**src/rtl/seg_pkg.sv**
```systemverilog
// Shared types and constants for the multiplexed 7-segment counter.
package seg_pkg;

    typedef enum logic [1:0] {
        ST_IDLE  = 2'd0,
        ST_RUN   = 2'd1,
        ST_ALARM = 2'd2
    } state_e;

    // All segments off (active-low)
    localparam logic [6:0] SEG_BLANK = 7'h7F;

    // Status LED patterns for leds[3:0]
    localparam logic [3:0] LED_IDLE  = 4'b0001;
    localparam logic [3:0] LED_RUN   = 4'b0011;
    localparam logic [3:0] LED_ALARM = 4'b1111;

    // Active-low glyphs {g,f,e,d,c,b,a} for 0-9, A b C d E F
    localparam logic [6:0] SEG_GLYPH [16] = '{
        7'h40, 7'h79, 7'h24, 7'h30, 7'h19, 7'h12, 7'h02, 7'h78,
        7'h00, 7'h10, 7'h08, 7'h03, 7'h46, 7'h21, 7'h06, 7'h0E
    };

    function automatic logic [3:0] led_pattern(input state_e s);
        case (s)
            ST_RUN:   return LED_RUN;
            ST_ALARM: return LED_ALARM;
            default:  return LED_IDLE;
        endcase
    endfunction

endpackage

```
**src/rtl/seg7_decoder.sv**
```systemverilog
// Combinational 4-bit value to active-low 7-segment glyph.
module seg7_decoder
    import seg_pkg::*;
(
    input  logic [3:0] nibble,
    output logic [6:0] seg_c
);

    // Table lookup
    always_comb begin
        seg_c = SEG_GLYPH[nibble];
    end

endmodule

```
**src/rtl/seg_mux_counter.sv**
```systemverilog
// N-digit up/down counter with multiplexed active-low 7-segment display,
// status LEDs and timed wrap alarm buzzer.
// Optional: define SEG_BLANK_LEADING_EN to blank digits above the most
// significant nonzero digit (digit 0 always shown).
module seg_mux_counter
    import seg_pkg::*;
#(
    parameter int unsigned NUM_DIGITS  = 4,
    parameter int unsigned RADIX       = 16,
    parameter int unsigned TICK_DIV    = 65536,
    parameter int unsigned SCAN_DIV    = 2048,
    parameter int unsigned ALARM_TICKS = 4,
    parameter int unsigned TONE_BIT    = 4
) (
    input  logic                      clk,
    input  logic                      reset,
    input  logic                      en,
    input  logic                      up_dn,
    input  logic                      load,
    input  logic [4*NUM_DIGITS-1:0]   load_val,
    output logic [6:0]                seg_display,
    output logic [NUM_DIGITS-1:0]     digit_select,
    output logic [7:0]                leds,
    output logic                      buzzer,
    output logic                      wrap
);

    localparam int unsigned TICK_W = $clog2(TICK_DIV);
    localparam int unsigned SCAN_W = $clog2(SCAN_DIV);
    localparam int unsigned IDX_W  = (NUM_DIGITS > 1) ? $clog2(NUM_DIGITS) : 1;
    localparam int unsigned ALM_W  = $clog2(ALARM_TICKS + 1);
    localparam logic [3:0]  MAX_DIGIT = 4'(RADIX - 1);

    logic [TICK_W-1:0]              tick_cnt_q, tick_cnt_d;
    logic [SCAN_W-1:0]              scan_cnt_q, scan_cnt_d;
    logic [IDX_W-1:0]               scan_idx_q, scan_idx_d;
    logic [NUM_DIGITS-1:0][3:0]     digits_q, digits_d, step_c;
    logic [ALM_W-1:0]               alarm_q, alarm_d;
    state_e                         state_q, state_d;
    logic [6:0]                     seg_q, seg_d, glyph_c;
    logic [NUM_DIGITS-1:0]          dsel_q, dsel_d;
    logic [7:0]                     leds_q, leds_d;
    logic                           buzzer_q, buzzer_d;
    logic                           wrap_q, wrap_d;
    logic                           tick_c, scan_tick_c, carry_c;

    // Free-running tick and scan dividers
    always_comb begin
        tick_c      = (tick_cnt_q == TICK_W'(TICK_DIV - 1));
        scan_tick_c = (scan_cnt_q == SCAN_W'(SCAN_DIV - 1));
        tick_cnt_d  = tick_c ? '0 : tick_cnt_q + TICK_W'(1);
        scan_cnt_d  = scan_tick_c ? '0 : scan_cnt_q + SCAN_W'(1);
    end

    // Ripple increment/decrement; carry out of the top digit means full-range wrap
    always_comb begin
        step_c  = digits_q;
        carry_c = 1'b1;
        for (int i = 0; i < NUM_DIGITS; i++) begin
            if (carry_c) begin
                if (up_dn) begin
                    if (digits_q[i] >= MAX_DIGIT) begin
                        step_c[i] = 4'd0;
                    end else begin
                        step_c[i] = digits_q[i] + 4'd1;
                        carry_c   = 1'b0;
                    end
                end else begin
                    if (digits_q[i] == 4'd0) begin
                        step_c[i] = MAX_DIGIT;
                    end else begin
                        step_c[i] = digits_q[i] - 4'd1;
                        carry_c   = 1'b0;
                    end
                end
            end
        end
    end

    // Counter update: load wins over counting and clamps out-of-radix digits
    always_comb begin
        digits_d = digits_q;
        wrap_d   = 1'b0;
        if (load) begin
            for (int i = 0; i < NUM_DIGITS; i++) begin
                digits_d[i] = (load_val[4*i +: 4] > MAX_DIGIT) ? MAX_DIGIT : load_val[4*i +: 4];
            end
        end else if (tick_c && en) begin
            digits_d = step_c;
            wrap_d   = carry_c;
        end
    end

    // Mode FSM next state; a wrap during ALARM restarts the alarm timer
    always_comb begin
        state_d = state_q;
        alarm_d = alarm_q;
        case (state_q)
            ST_IDLE: begin
                if (wrap_d) begin
                    state_d = ST_ALARM;
                    alarm_d = '0;
                end else if (en) begin
                    state_d = ST_RUN;
                end
            end
            ST_RUN: begin
                if (wrap_d) begin
                    state_d = ST_ALARM;
                    alarm_d = '0;
                end else if (!en) begin
                    state_d = ST_IDLE;
                end
            end
            ST_ALARM: begin
                if (wrap_d) begin
                    alarm_d = '0;
                end else if (tick_c) begin
                    if (alarm_q == ALM_W'(ALARM_TICKS - 1)) begin
                        state_d = en ? ST_RUN : ST_IDLE;
                        alarm_d = '0;
                    end else begin
                        alarm_d = alarm_q + ALM_W'(1);
                    end
                end
            end
            default: begin
                state_d = ST_IDLE;
                alarm_d = '0;
            end
        endcase
    end

    seg7_decoder u_dec (
        .nibble (digits_q[scan_idx_q]),
        .seg_c  (glyph_c)
    );

`ifdef SEG_BLANK_LEADING_EN
    logic [IDX_W-1:0] msd_c;

    // Index of the most significant nonzero digit (0 when all zero)
    always_comb begin
        msd_c = '0;
        for (int i = 0; i < NUM_DIGITS; i++) begin
            if (digits_q[i] != 4'd0) begin
                msd_c = IDX_W'(i);
            end
        end
    end
`endif

    // Display scan, glyph select and status outputs, all from the same cycle's state
    always_comb begin
        scan_idx_d = scan_idx_q;
        if (scan_tick_c) begin
            scan_idx_d = (scan_idx_q == IDX_W'(NUM_DIGITS - 1)) ? '0 : scan_idx_q + IDX_W'(1);
        end
        dsel_d             = '1;
        dsel_d[scan_idx_q] = 1'b0;
`ifdef SEG_BLANK_LEADING_EN
        seg_d = (scan_idx_q > msd_c) ? SEG_BLANK : glyph_c;
`else
        seg_d = glyph_c;
`endif
        leds_d   = {digits_q[NUM_DIGITS-1], led_pattern(state_q)};
        buzzer_d = (state_q == ST_ALARM) && tick_cnt_q[TONE_BIT];
    end

    // All state and registered outputs
    always_ff @(posedge clk) begin
        if (reset) begin
            tick_cnt_q <= '0;
            scan_cnt_q <= '0;
            scan_idx_q <= '0;
            digits_q   <= '0;
            alarm_q    <= '0;
            state_q    <= ST_IDLE;
            seg_q      <= SEG_BLANK;
            dsel_q     <= '1;
            leds_q     <= '0;
            buzzer_q   <= 1'b0;
            wrap_q     <= 1'b0;
        end else begin
            tick_cnt_q <= tick_cnt_d;
            scan_cnt_q <= scan_cnt_d;
            scan_idx_q <= scan_idx_d;
            digits_q   <= digits_d;
            alarm_q    <= alarm_d;
            state_q    <= state_d;
            seg_q      <= seg_d;
            dsel_q     <= dsel_d;
            leds_q     <= leds_d;
            buzzer_q   <= buzzer_d;
            wrap_q     <= wrap_d;
        end
    end

    assign seg_display  = seg_q;
    assign digit_select = dsel_q;
    assign leds         = leds_q;
    assign buzzer       = buzzer_q;
    assign wrap         = wrap_q;

endmodule

```
**config.mk**
```make
export PLATFORM = asap7
export DESIGN_NAME = seg_mux_counter
export DESIGN_NICKNAME = d
export VERILOG_FILES = /design/src/rtl/seg_pkg.sv /design/src/rtl/seg7_decoder.sv /design/src/rtl/seg_mux_counter.sv
export SDC_FILE = /design/constraint.sdc
export NUM_CORES = 1
export LEC_CHECK = 0
export ABC_CLOCK_PERIOD_IN_PS = 795
export BUFFER_PORTS_ARGS = -buffer_cell BUFx2_ASAP7_75t_R
export CAP_MARGIN = 20
export CORE_MARGIN = 1
export CORE_UTILIZATION = 35
export CORNER = WC
export DETAILED_ROUTE_END_ITERATION = 10
export PLACE_DENSITY = 0.53
export SYNTH_ARGS = -nofsm -noshare
export SYNTH_HDL_FRONTEND = slang
export SYNTH_SLANG_ARGS = --single-unit
```
**constraint.sdc**
```tcl
# times in ps, capacitances in fF
create_clock -name clk -period 795 [get_ports clk]
set_clock_uncertainty 10 [all_clocks]
set_input_delay 79.5 -clock clk [delete_from_list [all_inputs] [get_ports clk]]
set_output_delay 79.5 -clock clk [all_outputs]
set_load 5 [all_outputs]
```
==> impl_results.md, run 1 <==
- Commonest cells post-synth: 70 x DFFHQNx1, 50 x INVx1, 41 x AND3x1
- GRT Residual Overflow: 0
- Buffer and inverter count on the worst path: 0
- Count of standard-cell rows: 45
- Area inside the core boundary: approximately 150 µm²
- Count of cell instances traversed by the critical path: 6
- Cells after Synth: between 400 and 500
- Share of layout cells above drive strength 1: between 30% and 40%
- Max-Slew Margin vs Limit: about a fifth
- CTS clock-pin slew for the worst setup and hold paths: around 32 ps
- Max-cap violations: 0
- Synthesis-stage register bit count: 70
- Area Overhead vs Synth: 9.19%
- Post-layout nets: between 400 and 500
- H-tree depth: 3
- Number of buffers created by CTS: 9
- Arrival time at the worst endpoint: about 640 ps
- Slowest stage cell, crit path: AND3x1
- DRC marker count from the first detailed-route iteration: 92
- Via count normalized by instance count: 6.59
- Async S/R FF share, synth: 0%
- Final critical-path setup slack: 229 ps
- Kind of critical path: reg -> reg
- Vias: about 3.6k
- Post-DP HPWL: around 670 µm
- Die extent in x: around 14 µm
- Final Hold Fails: 0
- Worst-path fanout max: 14
- Residual DRC count: 0
- Share of the yosys chip area belonging to registers: between 30% and 40%
- Transition time at the pin with the least slew margin: about 250 ps
- Global router's overall resource usage: under 10%
- Ports: 42
- Average size of a mapped cell: approximately 0.13 µm²
- Top cell by count, worst path: OR4x1
- Dominant delay contributor by cell family on the critical path: simple AND/OR/NAND/NOR gates
- Maximum clock insertion buffer count: 2
- Cell Count, Final, Fillers Out: roughly 550
- Chain of cells forming the critical path: OR4x1 > NOR3x1 > AND3x1 > NAND3x1 > OR4x1 > OA211x2
- Count of buffers added by post-CTS timing repair for setup: 0
- Path class of the lowest-slack min-delay path: in -> reg
- Critical path capture point type: flop
- Status: complete, no violations
- Worst slack at placement: approximately 230 ps
- Data required time of the critical path: slightly below 900 ps
- Period minus WS final: roughly 570 ps
- Die span in y: between 10 and 15 µm
- Clock Latency Late Sink: between 90 and 100 ps
- Post-Synthesis Net Count: 450
- Achievable clock frequency: approximately 1.8 GHz
- Cell area power density: about 2800 nW/µm²
- Top cell type's share of synthesized area: around 38%
- Hold Crit Depth: 2
- Routed Wire Length: ~920 µm
- Pleak: a little under 700 nW
- Reg2Reg Depth: 6
- Syn Std Cell Area: 53.9 µm²
- Setup repair after global routing missed its margin: false
- Initial cell density of the core: 35.9%
- Number of cells after detailed placement: around 530
- Largest cells by area after synthesis: DFFHQNx1 38%, AND3x1 6.6%, NAND2x1 4.9%, XNOR2x2 4.8%, AND2x2 4.4%
- Startpoint type of the worst setup path: flop
- Final clock period utilization by the worst path: 71.2%
- Filler Cell Count: 743
- Antenna fix cells: 0
- Pin count of the biggest net entering global routing: between 40 and 50
- Die footprint: between 200 and 250 µm²
- Total count of max-transition violations in the final report: 0
- Number of input and output port buffers inserted: 41
- Most used DFF post-synth: DFFHQNx1
- Final setup vio count: 0
- Wire length of the first global-routing pass: 1.51 mm
- Final weighted congestion of routability-driven global placement: between 0.5 and 0.6
- Yosys warning total: 1
- Number of global-route vias before repair: 3354
- TNS Setup: 0 ps
- Peak VDD IR: a little under 0.8 mV
- Library cell with the highest instance count after synthesis: DFFHQNx1
- DR pass1 iterations: 3
- Root Buffer: BUFx4
- Hold bufs inserted after CTS: 0
- CP peak stage delay: about 110 ps
- TritonCTS clock tree: built
- Routed Antenna Nets: 0
- WL per Instance: ~1.7 µm
- Cell type with the largest total area after synthesis: DFFHQNx1
- Resized cells post-CTS: 0
- Number of sinks handled by clock tree synthesis: 70
- Distinct cells, synth: 32
final timing paths:
kind | end | slack [ps] | from
worst min-delay path | state_q[0]$_SDFFE_PP0P_ | 7 | en
worst max-delay path | digits_q[13]$_SDFFE_PP0P_ | 229 | tick_cnt_q[0]$_SDFF_PP0_
worst min register to register | scan_cnt_q[4]$_SDFF_PP0_ | 87 | scan_cnt_q[4]$_SDFF_PP0_
worst max register to register | digits_q[13]$_SDFFE_PP0P_ | 229 | tick_cnt_q[0]$_SDFF_PP0_
cells by family after synthesis:
group	after synthesis	share of synthesized area, %
buffers and inverters	77	7.86
flip-flops	70	37.8
AND/OR/NAND/NOR	182	30.9
XOR/XNOR	26	7.73
adder cells (fa/ha/maj)	1	0.243
AO/OA/AOI/OAI	73	15.4
state kept, by name (all words and copies together), names as in the netlist, 2 cells and up:
| signal | count |
|---|---|
| tick_cnt_q | 16 |
| state_q | 2 |
| digits_q | 16 |
| leds | 7 |
| scan_cnt_q | 11 |
| seg_display | 7 |
| scan_idx_q | 2 |
| digit_select | 4 |
| alarm_q | 3 |
through the flow:
stage | util (%) | hold WS [ps] | power (mW) | instance area (µm²)
2_1_floorplan | - | 72.8 | 0.111 | 53.9
3_3_place_gp | 38.3 | 85.9 | 0.115 | 57.5
3_5_place_dp | 38.3 | 86.7 | 0.115 | 57.5
4_1_cts | 39.2 | 4.49 | 0.164 | 58.9
5_1_grt | 39.2 | 0.227 | 0.168 | 58.9
6_report | 39.2 | 7.11 | 0.162 | 58.9
layout make-up:
type / instances / area [µm²] / share of cell area, %
Multi-Input combinational cell: 282 / 29.3 / 49.7
Inverter: 50 / 2.20 / 3.74
Tap cell: 90 / 2.62 / 4.46
Timing Repair Buffer: 41 / 2.99 / 5.07
Sequential cell: 70 / 20.4 / 34.7
Clock buffer: 12 / 1.31 / 2.23
Clock inverter: 1 / 0.0729 / 0.124
report_power, final:
part           internal [mW]  switching (mW)  leakage (nW)
Sequential            0.0849         0.00321           192
Clock                 0.0232          0.0266          23.0
Combinational         0.0120          0.0116           479
Total                  0.120          0.0414           694
layout by cell type, fill, tap and decap left out, types with 16 or more instances in the layout:
master    instances
INVx1            49
AND2x2           27
AO21x1           16
BUFx2            42
OR3x1            24
XNOR2x2          16
AND3x1           41
NOR2x1           16
NAND2x1          30
DFFHQNx1         70
metal layers:
metal	vias up	share of wire (%)	routed length, µm	track usage [%]
M4	34	5.9	54	1.71
M3	131	43	394	9.62
M6	0	0	0	0
M2	1924	46	426	13.1
M5	0	4.8	44	3.00
M1	1507	-	-	-
M7	-	0	0	0
(Power assumes the default switching activity.)
==> run 2: changes to the inputs <==
--- a/config.mk
+++ b/config.mk
@@ -5,14 +5,15 @@
 export SDC_FILE = /design/constraint.sdc
 export NUM_CORES = 1
 export LEC_CHECK = 0
-export ABC_CLOCK_PERIOD_IN_PS = 795
+export ABC_AREA = 1
+export ABC_CLOCK_PERIOD_IN_PS = 460
 export BUFFER_PORTS_ARGS = -buffer_cell BUFx2_ASAP7_75t_R
 export CAP_MARGIN = 20
 export CORE_MARGIN = 1
 export CORE_UTILIZATION = 35
 export CORNER = WC
 export DETAILED_ROUTE_END_ITERATION = 10
-export PLACE_DENSITY = 0.53
+export PLACE_DENSITY = 0.54
 export SYNTH_ARGS = -nofsm -noshare
 export SYNTH_HDL_FRONTEND = slang
 export SYNTH_SLANG_ARGS = --single-unit
==> constraint.sdc (replaced) <==
# times in ps, capacitances in fF
create_clock -name clk -period 460 [get_ports clk]
set_clock_uncertainty 10 [all_clocks]
set_input_delay 46 -clock clk [delete_from_list [all_inputs] [get_ports clk]]
set_output_delay 46 -clock clk [all_outputs]
set_load 5 [all_outputs]
==> run 2 against run 1 <==
- non-clock buffer count is 61 higher
- cell area is 24% higher
- setup slack worse by 210 ps
- die area increased by 13%
- critical path depth up 3
- clock power up 150%
- final cell count is 28% higher
- fmax rose by 27%
- sequential share of layout area down 6.8 points
- via count increased by 14%
- highest routed layer unchanged
==> impl_results.md, run 2 <==
- Kind of critical path: reg -> reg
- Data required time of the critical path: 522 ps (-349 ps)
- Final setup vio count: 0 (unchanged)
- DR pass1 iterations: 3 (unchanged)
- Worst-path fanout max: 5 (-9)
- TritonCTS clock tree: built
- Leading cell type in the layout, fill and taps excluded: BUFx2
- Path class of the lowest-slack min-delay path: in -> reg
- Post-DP HPWL: 859 µm (+28%)
- Setup repair after global routing missed its margin: true
- Yosys warning total: 1 (unchanged)
- Final weighted congestion of routability-driven global placement: 0.528 (+4.3%)
- Cell area power density: 4630 nW/µm² (+68%)
- Filler Cell Count: 915 (+23%)
- Number of buffers created by CTS: 9 (unchanged)
- Total count of max-transition violations in the final report: 0 (unchanged)
- Total power: 0.339 mW (+110%)
- Clock Latency Late Sink: 94 ps (+3 ps)
- Number of input and output port buffers inserted: 41 (unchanged)
- Commonest cells post-synth: 84 x INVx1, 70 x DFFHQNx1, 56 x NOR2x1
- Highest metal layer with signal wires: M5
- Wire length of the first global-routing pass: 1.80 mm (+20%)
- Startpoint of the most critical register-to-register path: digits_q[12]$_SDFFE_PP0P_
- Wl on M2: 482 µm (+13%)
- Number of sinks handled by clock tree synthesis: 70 (unchanged)
- WL M4: 54 µm (unchanged)
- Post-Synthesis Net Count: 529 (+18%)
- Reg2Reg Depth: 9 (+3)
- Die span in y: 15.3 µm (+6.1%)
- Cell type with the largest total area after synthesis: DFFHQNx1
- Library cell with the highest instance count after synthesis: INVx1
- Area of all placed cells without fillers: 73.2 µm² (+24%)
- Transition time at the pin with the least slew margin: 207 ps (-47.8 ps)
- WL M3: 507 µm (+29%)
- Worst min-delay path endpoint: tick_cnt_q[0]$_SDFF_PP0_
- Max-cap violations: 0 (unchanged)
- Routed Wire Length: 1.09 mm (+18%)
- Top cell type's share of synthesized area: 33.0% (-4.8 points)
- Peak VDD IR: 1.33 mV (+68%)
- Global router's overall resource usage: 6.07% (+0.51 points)
- Synthesis-stage register bit count: 70 (unchanged)
- Largest cells by area after synthesis: DFFHQNx1 33%, NOR2x1 7.9%, NAND2x1 7.5%, INVx1 5.9%, AOI21x1 4.5%
- Register-to-register path setup slack: 15 ps (-214 ps)
- Die footprint: 234 µm² (+13%)
- Post-Place Cell Area: 68.3 µm² (+19%)
- Initial cell density of the core: 36.1% (+0.17 points)
- Average size of a mapped cell: 0.122 µm² (-3.2%)
- Distinct cells, synth: 36 (+13%)
- Vias: 4116 (+14%)
- TNS Setup: 0 ps (unchanged)
- Antenna fix cells: 0 (unchanged)
- Status: complete, no violations
- Cell Count, Final, Fillers Out: 701 (+28%)
- Maximum clock insertion buffer count: 2 (unchanged)
- Final clock period utilization by the worst path: 96.8% (+26 points)
- Startpoint type of the worst setup path: flop
- Area Overhead vs Synth: 18.3%
- Hold Crit Depth: 4 (+2)
- Arrival time at the worst endpoint: 507 ps (-135 ps)
- Pleak: 845 nW (+22%)
- Cells after Synth: 508 (+18%)
- Area inside the core boundary: 171 µm² (+14%)
- Core occupancy in the finished layout: 42.7% (+3.5 points)
- Number of global-route vias before repair: 4001 (+19%)
- Via count normalized by instance count: 5.87 (-11%)
- H-tree depth: 3 (unchanged)
- Async S/R FF share, synth: 0% (unchanged)
- Worst r2r dst: alarm_q[1]$_SDFFE_PP0P_
- Period minus WS final: 445 ps (-121 ps)
- Most used DFF post-synth: DFFHQNx1
- DRC marker count from the first detailed-route iteration: 47 (-49%)
- Root Buffer: BUFx4
- Largest registers in the final layout: digits_q (16), tick_cnt_q (16), scan_cnt_q (11)
- Share of the yosys chip area belonging to registers: 33.0% (-4.8 points)
- Count of standard-cell rows: 48 (+6.7%)
- Die extent in x: 15.3 µm (+6.1%)
- Hold path startpoint: reset
- WL per Instance: 1.55 µm (-8.2%)
- Syn Std Cell Area: 61.8 µm² (+15%)
- Residual DRC count: 0 (unchanged)
- Achievable clock frequency: 2.25 GHz (+27%)
- Final Hold Fails: 0 (unchanged)
- Share of layout cells above drive strength 1: 35.4% (+2.7 points)
- CTS clock-pin slew for the worst setup and hold paths: 35 ps (+3 ps)
- Routed Antenna Nets: 0 (unchanged)
- Ports: 42 (unchanged)
- Critical path capture point type: flop
- Number of cells after detailed placement: 656 (+23%)
- Post-layout nets: 621 (+31%)
- Max-Slew Margin vs Limit: 35.5% (+15 points)
- GRT Residual Overflow: 0 (unchanged)
- Pin count of the biggest net entering global routing: 25 (-43%)
- Highest-count cells in the layout ignoring fill and taps: 100 x BUFx2, 83 x INVx1, 70 x DFFHQNx1, 55 x NOR2x1, 51 x NAND2x1
-- run 2: changes by cell type after synthesis, sizes merged, moves of 16 or more --
cell / before / now
AND3: 41 / 25
AOI21: 4 / 24
INV: 50 / 90
NAND2: 30 / 58
NOR2: 16 / 67
-- run 2: cells by family (layout without fill, tap and decap cells) --
kind of cell	after synthesis	in the layout	synth area share [%]
xor gates and xnor gates	16	16	4.15
adders and majority gates	1	1	0.212
AOI/OAI and AO/OA	113	113	20.1
DFF	70	70	33.0
buffers and inverters	111	208	9.50
and+or+nand+nor	197	197	33.0
-- run 2: how the worst max path moves through the flow --
stage                                from                        end  slack (ps)  cells after the start
6_report        digits_q[12]$_SDFFE_PP0P_    alarm_q[1]$_SDFFE_PP0P_          15                      9
5_1_grt          digits_q[5]$_SDFFE_PP0P_    alarm_q[1]$_SDFFE_PP0P_          -6                      9
2_1_floorplan    digits_q[0]$_SDFFE_PP0P_   digits_q[8]$_SDFFE_PP0P_          18                      9
4_1_cts         digits_q[13]$_SDFFE_PP0P_    alarm_q[1]$_SDFFE_PP0P_           9                      9
3_3_place_gp                        up_dn    alarm_q[0]$_SDFFE_PP0P_          17                      9
3_5_place_dp   scan_idx_q[1]$_SDFFE_PP0P_  seg_display[6]$_SDFF_PP1_           4                      7
-- run 2: where the power goes --
part | switching (mW) | internal, mW | total (mW)
combinational | 0.0347 | 0.0285 | 0.0638
sequential | 0.00472 | 0.147 | 0.152
clock | 0.0503 | 0.0721 | 0.123
total | 0.0897 | 0.248 | 0.339
-- run 2: area by class of cell --
class	instances	area, µm²	share of cell area (%)
Multi-Input combinational cell	327	36.0	49.2
Sequential cell	70	20.4	27.9
Timing Repair Buffer	102	7.67	10.5
Inverter	90	4.07	5.56
Tap cell	96	2.80	3.83
Clock buffer	16	2.23	3.05
-- run 2: per-stage QoR --
stage | worst slack (ps) | hold WS (ps)
floorplan | 17.9 | 45.6
global placement | 16.6 | 73.8
detailed placement | 3.81 | 74.3
CTS | 9.30 | 0.740
global route | -6.28 | 13.7
finish | 14.7 | 19.5
-- run 2: repair_timing --
action | 4_1_cts | 5_1_grt
resized for setup | 0 | 8
setup endpoints to repair | 1 | 14
endpoints found under the hold margin | 11 | 2
hold buffers | 12 | 2
pin swaps | 0 | 6
setup buffers | 1 | 14
-- run 2: critical path, cell delays in order, from the launching register on --
cell	delay (ps)
DFFHQNx1	105
NOR2x1	39
NAND3x1	33
INVx1	32
OAI21x1	33
NOR2x1	36
NAND3x2	37
AOI21x1	37
OA21x2	46
NOR2x2	14
-- run 2: metal layers --
metal / vias to the layer above / GRT usage, %
M6: 0 / 0
M4: 37 / 1.69
M7: - / 0
M3: 115 / 11.4
M2: 2183 / 14.1
M1: 1781 / -
M5: 0 / 2.58
==> run 3: changes to the inputs <==
--- a/config.mk
+++ b/config.mk
@@ -6,14 +6,14 @@
 export NUM_CORES = 1
 export LEC_CHECK = 0
 export ABC_AREA = 1
-export ABC_CLOCK_PERIOD_IN_PS = 460
+export ABC_CLOCK_PERIOD_IN_PS = 530
 export BUFFER_PORTS_ARGS = -buffer_cell BUFx2_ASAP7_75t_R
 export CAP_MARGIN = 20
 export CORE_MARGIN = 1
 export CORE_UTILIZATION = 35
 export CORNER = WC
 export DETAILED_ROUTE_END_ITERATION = 10
-export PLACE_DENSITY = 0.54
+export PLACE_DENSITY = 0.53
 export SYNTH_ARGS = -nofsm -noshare
 export SYNTH_HDL_FRONTEND = slang
 export SYNTH_SLANG_ARGS = --single-unit
==> constraint.sdc (replaced) <==
# times in ps, capacitances in fF
create_clock -name clk -period 530 [get_ports clk]
set_clock_uncertainty 10 [all_clocks]
set_input_delay 53 -clock clk [delete_from_list [all_inputs] [get_ports clk]]
set_output_delay 53 -clock clk [all_outputs]
set_load 5 [all_outputs]
==> run 3 against run 2 <==
- first-iteration DRC count increased by 32%
- non-clock buffer count decreased by 44
- via count decreased by 2.9%
- final cell count decreased by 6.3%
- worst hold slack got worse by 15 ps
==> impl_results.md, run 3 (synthesis gave the netlist of run 2 again) <==
- Area Overhead vs Synth: 11.2%
- Share of layout cells above drive strength 1: 29.1% (-6.3 points)
- Setup repair after global routing missed its margin: false
- Number of sinks handled by clock tree synthesis: 70 (unchanged)
- Peak VDD IR: 1.01 mV (-24%)
- Number of cells after detailed placement: 633 (-3.5%)
- TritonCTS clock tree: built
- H-tree depth: 3 (unchanged)
- Final setup vio count: 0 (unchanged)
- Number of buffers created by CTS: 9 (unchanged)
- Cell area power density: 3900 nW/µm² (-16%)
- Post-layout nets: 577 (-7.1%)
- Routed Antenna Nets: 0 (unchanged)
- Worst Hold Margin: 4.27 ps (-15.2 ps)
- Achievable clock frequency: 2.10 GHz (-6.5%)
- Period minus WS final: 476 ps (+31.1 ps)
- Residual DRC count: 0 (unchanged)
- Initial cell density of the core: 36.1% (unchanged)
- Largest registers in the final layout: digits_q (16), tick_cnt_q (16), scan_cnt_q (11)
- Via count normalized by instance count: 6.08 (+3.6%)
- Final Hold Fails: 0 (unchanged)
- Cell Count, Final, Fillers Out: 657 (-6.3%)
- Total power: 0.268 mW (-21%)
- Transition time at the pin with the least slew margin: 150 ps (-56.7 ps)
- Pleak: 757 nW (-10%)
- Data required time of the critical path: 591 ps (+69 ps)
- Ports: 42 (unchanged)
- Antenna fix cells: 0 (unchanged)
- Critical path capture point type: flop
- Die footprint: 234 µm² (unchanged)
- Vias: 3996 (-2.9%)
- Final critical-path setup slack: 53.6 ps (+38.9 ps)
- CTS clock-pin slew for the worst setup and hold paths: 35 ps (about the same)
- Number of global-route vias before repair: 3859 (-3.5%)
- Final clock period utilization by the worst path: 89.9% (-6.9 points)
- Maximum clock insertion buffer count: 2 (unchanged)
- Pin count of the biggest net entering global routing: 19 (-24%)
- Count of standard-cell rows: 48 (unchanged)
- Status: complete, no violations
- Total count of max-transition violations in the final report: 0 (unchanged)
- Number of input and output port buffers inserted: 41 (unchanged)
- Routed Wire Length: 1.07 mm (-1.5%)
- Area inside the core boundary: 171 µm² (unchanged)
- Global router's overall resource usage: 5.96% (-0.10 points)
- WL per Instance: 1.63 µm (+5.1%)
- DR pass1 iterations: 2 (-1)
- GRT Residual Overflow: 0 (unchanged)
- WL M3: 498 µm (-1.8%)
- Wl on M2: 470 µm (-2.5%)
- Area of all placed cells without fillers: 68.8 µm² (-6.0%)
- Arrival time at the worst endpoint: 537 ps (+30 ps)
- Post-Place Cell Area: 66.5 µm² (-2.7%)
- Path class of the lowest-slack min-delay path: in -> reg
- Leading cell type in the layout, fill and taps excluded: INVx1
- Worst-path fanout max: 6 (+1)
- Max-Slew Margin vs Limit: 53.2% (+18 points)
- Final weighted congestion of routability-driven global placement: 0.532 (+0.74%)
- Root Buffer: BUFx4
- WL M4: 69 µm (+28%)
- Highest-count cells in the layout ignoring fill and taps: 84 x INVx1, 70 x DFFHQNx1, 58 x BUFx2, 56 x NOR2x1, 53 x NAND2x1
- TNS Setup: 0 ps (unchanged)
- Startpoint type of the worst setup path: flop
- DRC marker count from the first detailed-route iteration: 62 (+32%)
- Worst slack at placement: 56.9 ps (+53.1 ps)
- Wire length of the first global-routing pass: 1.76 mm (-2.2%)
- Post-DP HPWL: 841 µm (-2.1%)
- Die extent in x: 15.3 µm (unchanged)
- Max-cap violations: 0 (unchanged)
- Core occupancy in the finished layout: 40.1% (-2.6 points)
- Clock Latency Late Sink: 93 ps (about the same)
- Kind of critical path: reg -> reg
- Die span in y: 15.3 µm (unchanged)
[run 3: cell types whose count changed in the layout (fill, tap and decap cells not counted), moves of 2 or more]
| cell | previous run | this run |
|---|---|---|
| INVx3 | 0 | 2 |
| BUFx2 | 100 | 58 |
| BUFx10 | 3 | 1 |
| NAND2x1 | 51 | 53 |
| BUFx6f | 3 | 0 |
| BUFx4f | 1 | 3 |
| NAND2x2 | 7 | 5 |
[run 3: per-layer routing]
layer	up-vias	global-route usage, %	share of wire (%)
M1	1694	-	-
M2	2125	14.2	44
M3	140	11.0	47
M4	37	1.97	6.4
M5	0	2.06	2.9
M6	0	0	0
M7	-	0	0
[run 3: what timing repair did]
item | 4_1_cts | 5_1_grt
endpoints found under the hold margin | 4 | 4
setup endpoints to repair | 0 | 0
hold buffers | 4 | 4
resized for setup | 0 | 0
setup buffers | 0 | 0
[run 3: final timing paths]
path,cells after the start,slack [ps],start,end
max reg2reg,9,54,scan_idx_q[1]$_SDFFE_PP0P_,seg_display[3]$_SDFF_PP1_
min reg2reg,1,85,digits_q[13]$_SDFFE_PP0P_,leds[5]$_SDFF_PP0_
max,9,54,scan_idx_q[1]$_SDFFE_PP0P_,seg_display[3]$_SDFF_PP1_
min,2,4,reset,alarm_q[2]$_SDFFE_PP0P_
[run 3: final cells by class]
class,instances,area (µm²)
Fill cell,879,103
Multi-Input combinational cell,327,35.6
Sequential cell,70,20.4
Timing Repair Buffer,58,4.24
Inverter,90,4.05
Tap cell,96,2.80
Clock buffer,14,1.55
Clock inverter,2,0.146
[run 3: where the power goes]
part	total [mW]	switching [mW]	leakage, nW	internal, mW
combinational	0.0510	0.0284	537	0.0221
sequential	0.133	0.00485	193	0.128
clock	0.0839	0.0432	27.8	0.0406
[run 3: worst max-delay path, stage by stage, from the launching register on]
cell,delay [ps]
DFFHQNx1,121
INVx1,62
OR3x1,58
AND2x2,35
OAI21x1,20
NAND2x1,39
NAND2x1,28
AND2x2,37
AOI21x1,20
NAND2x1,23
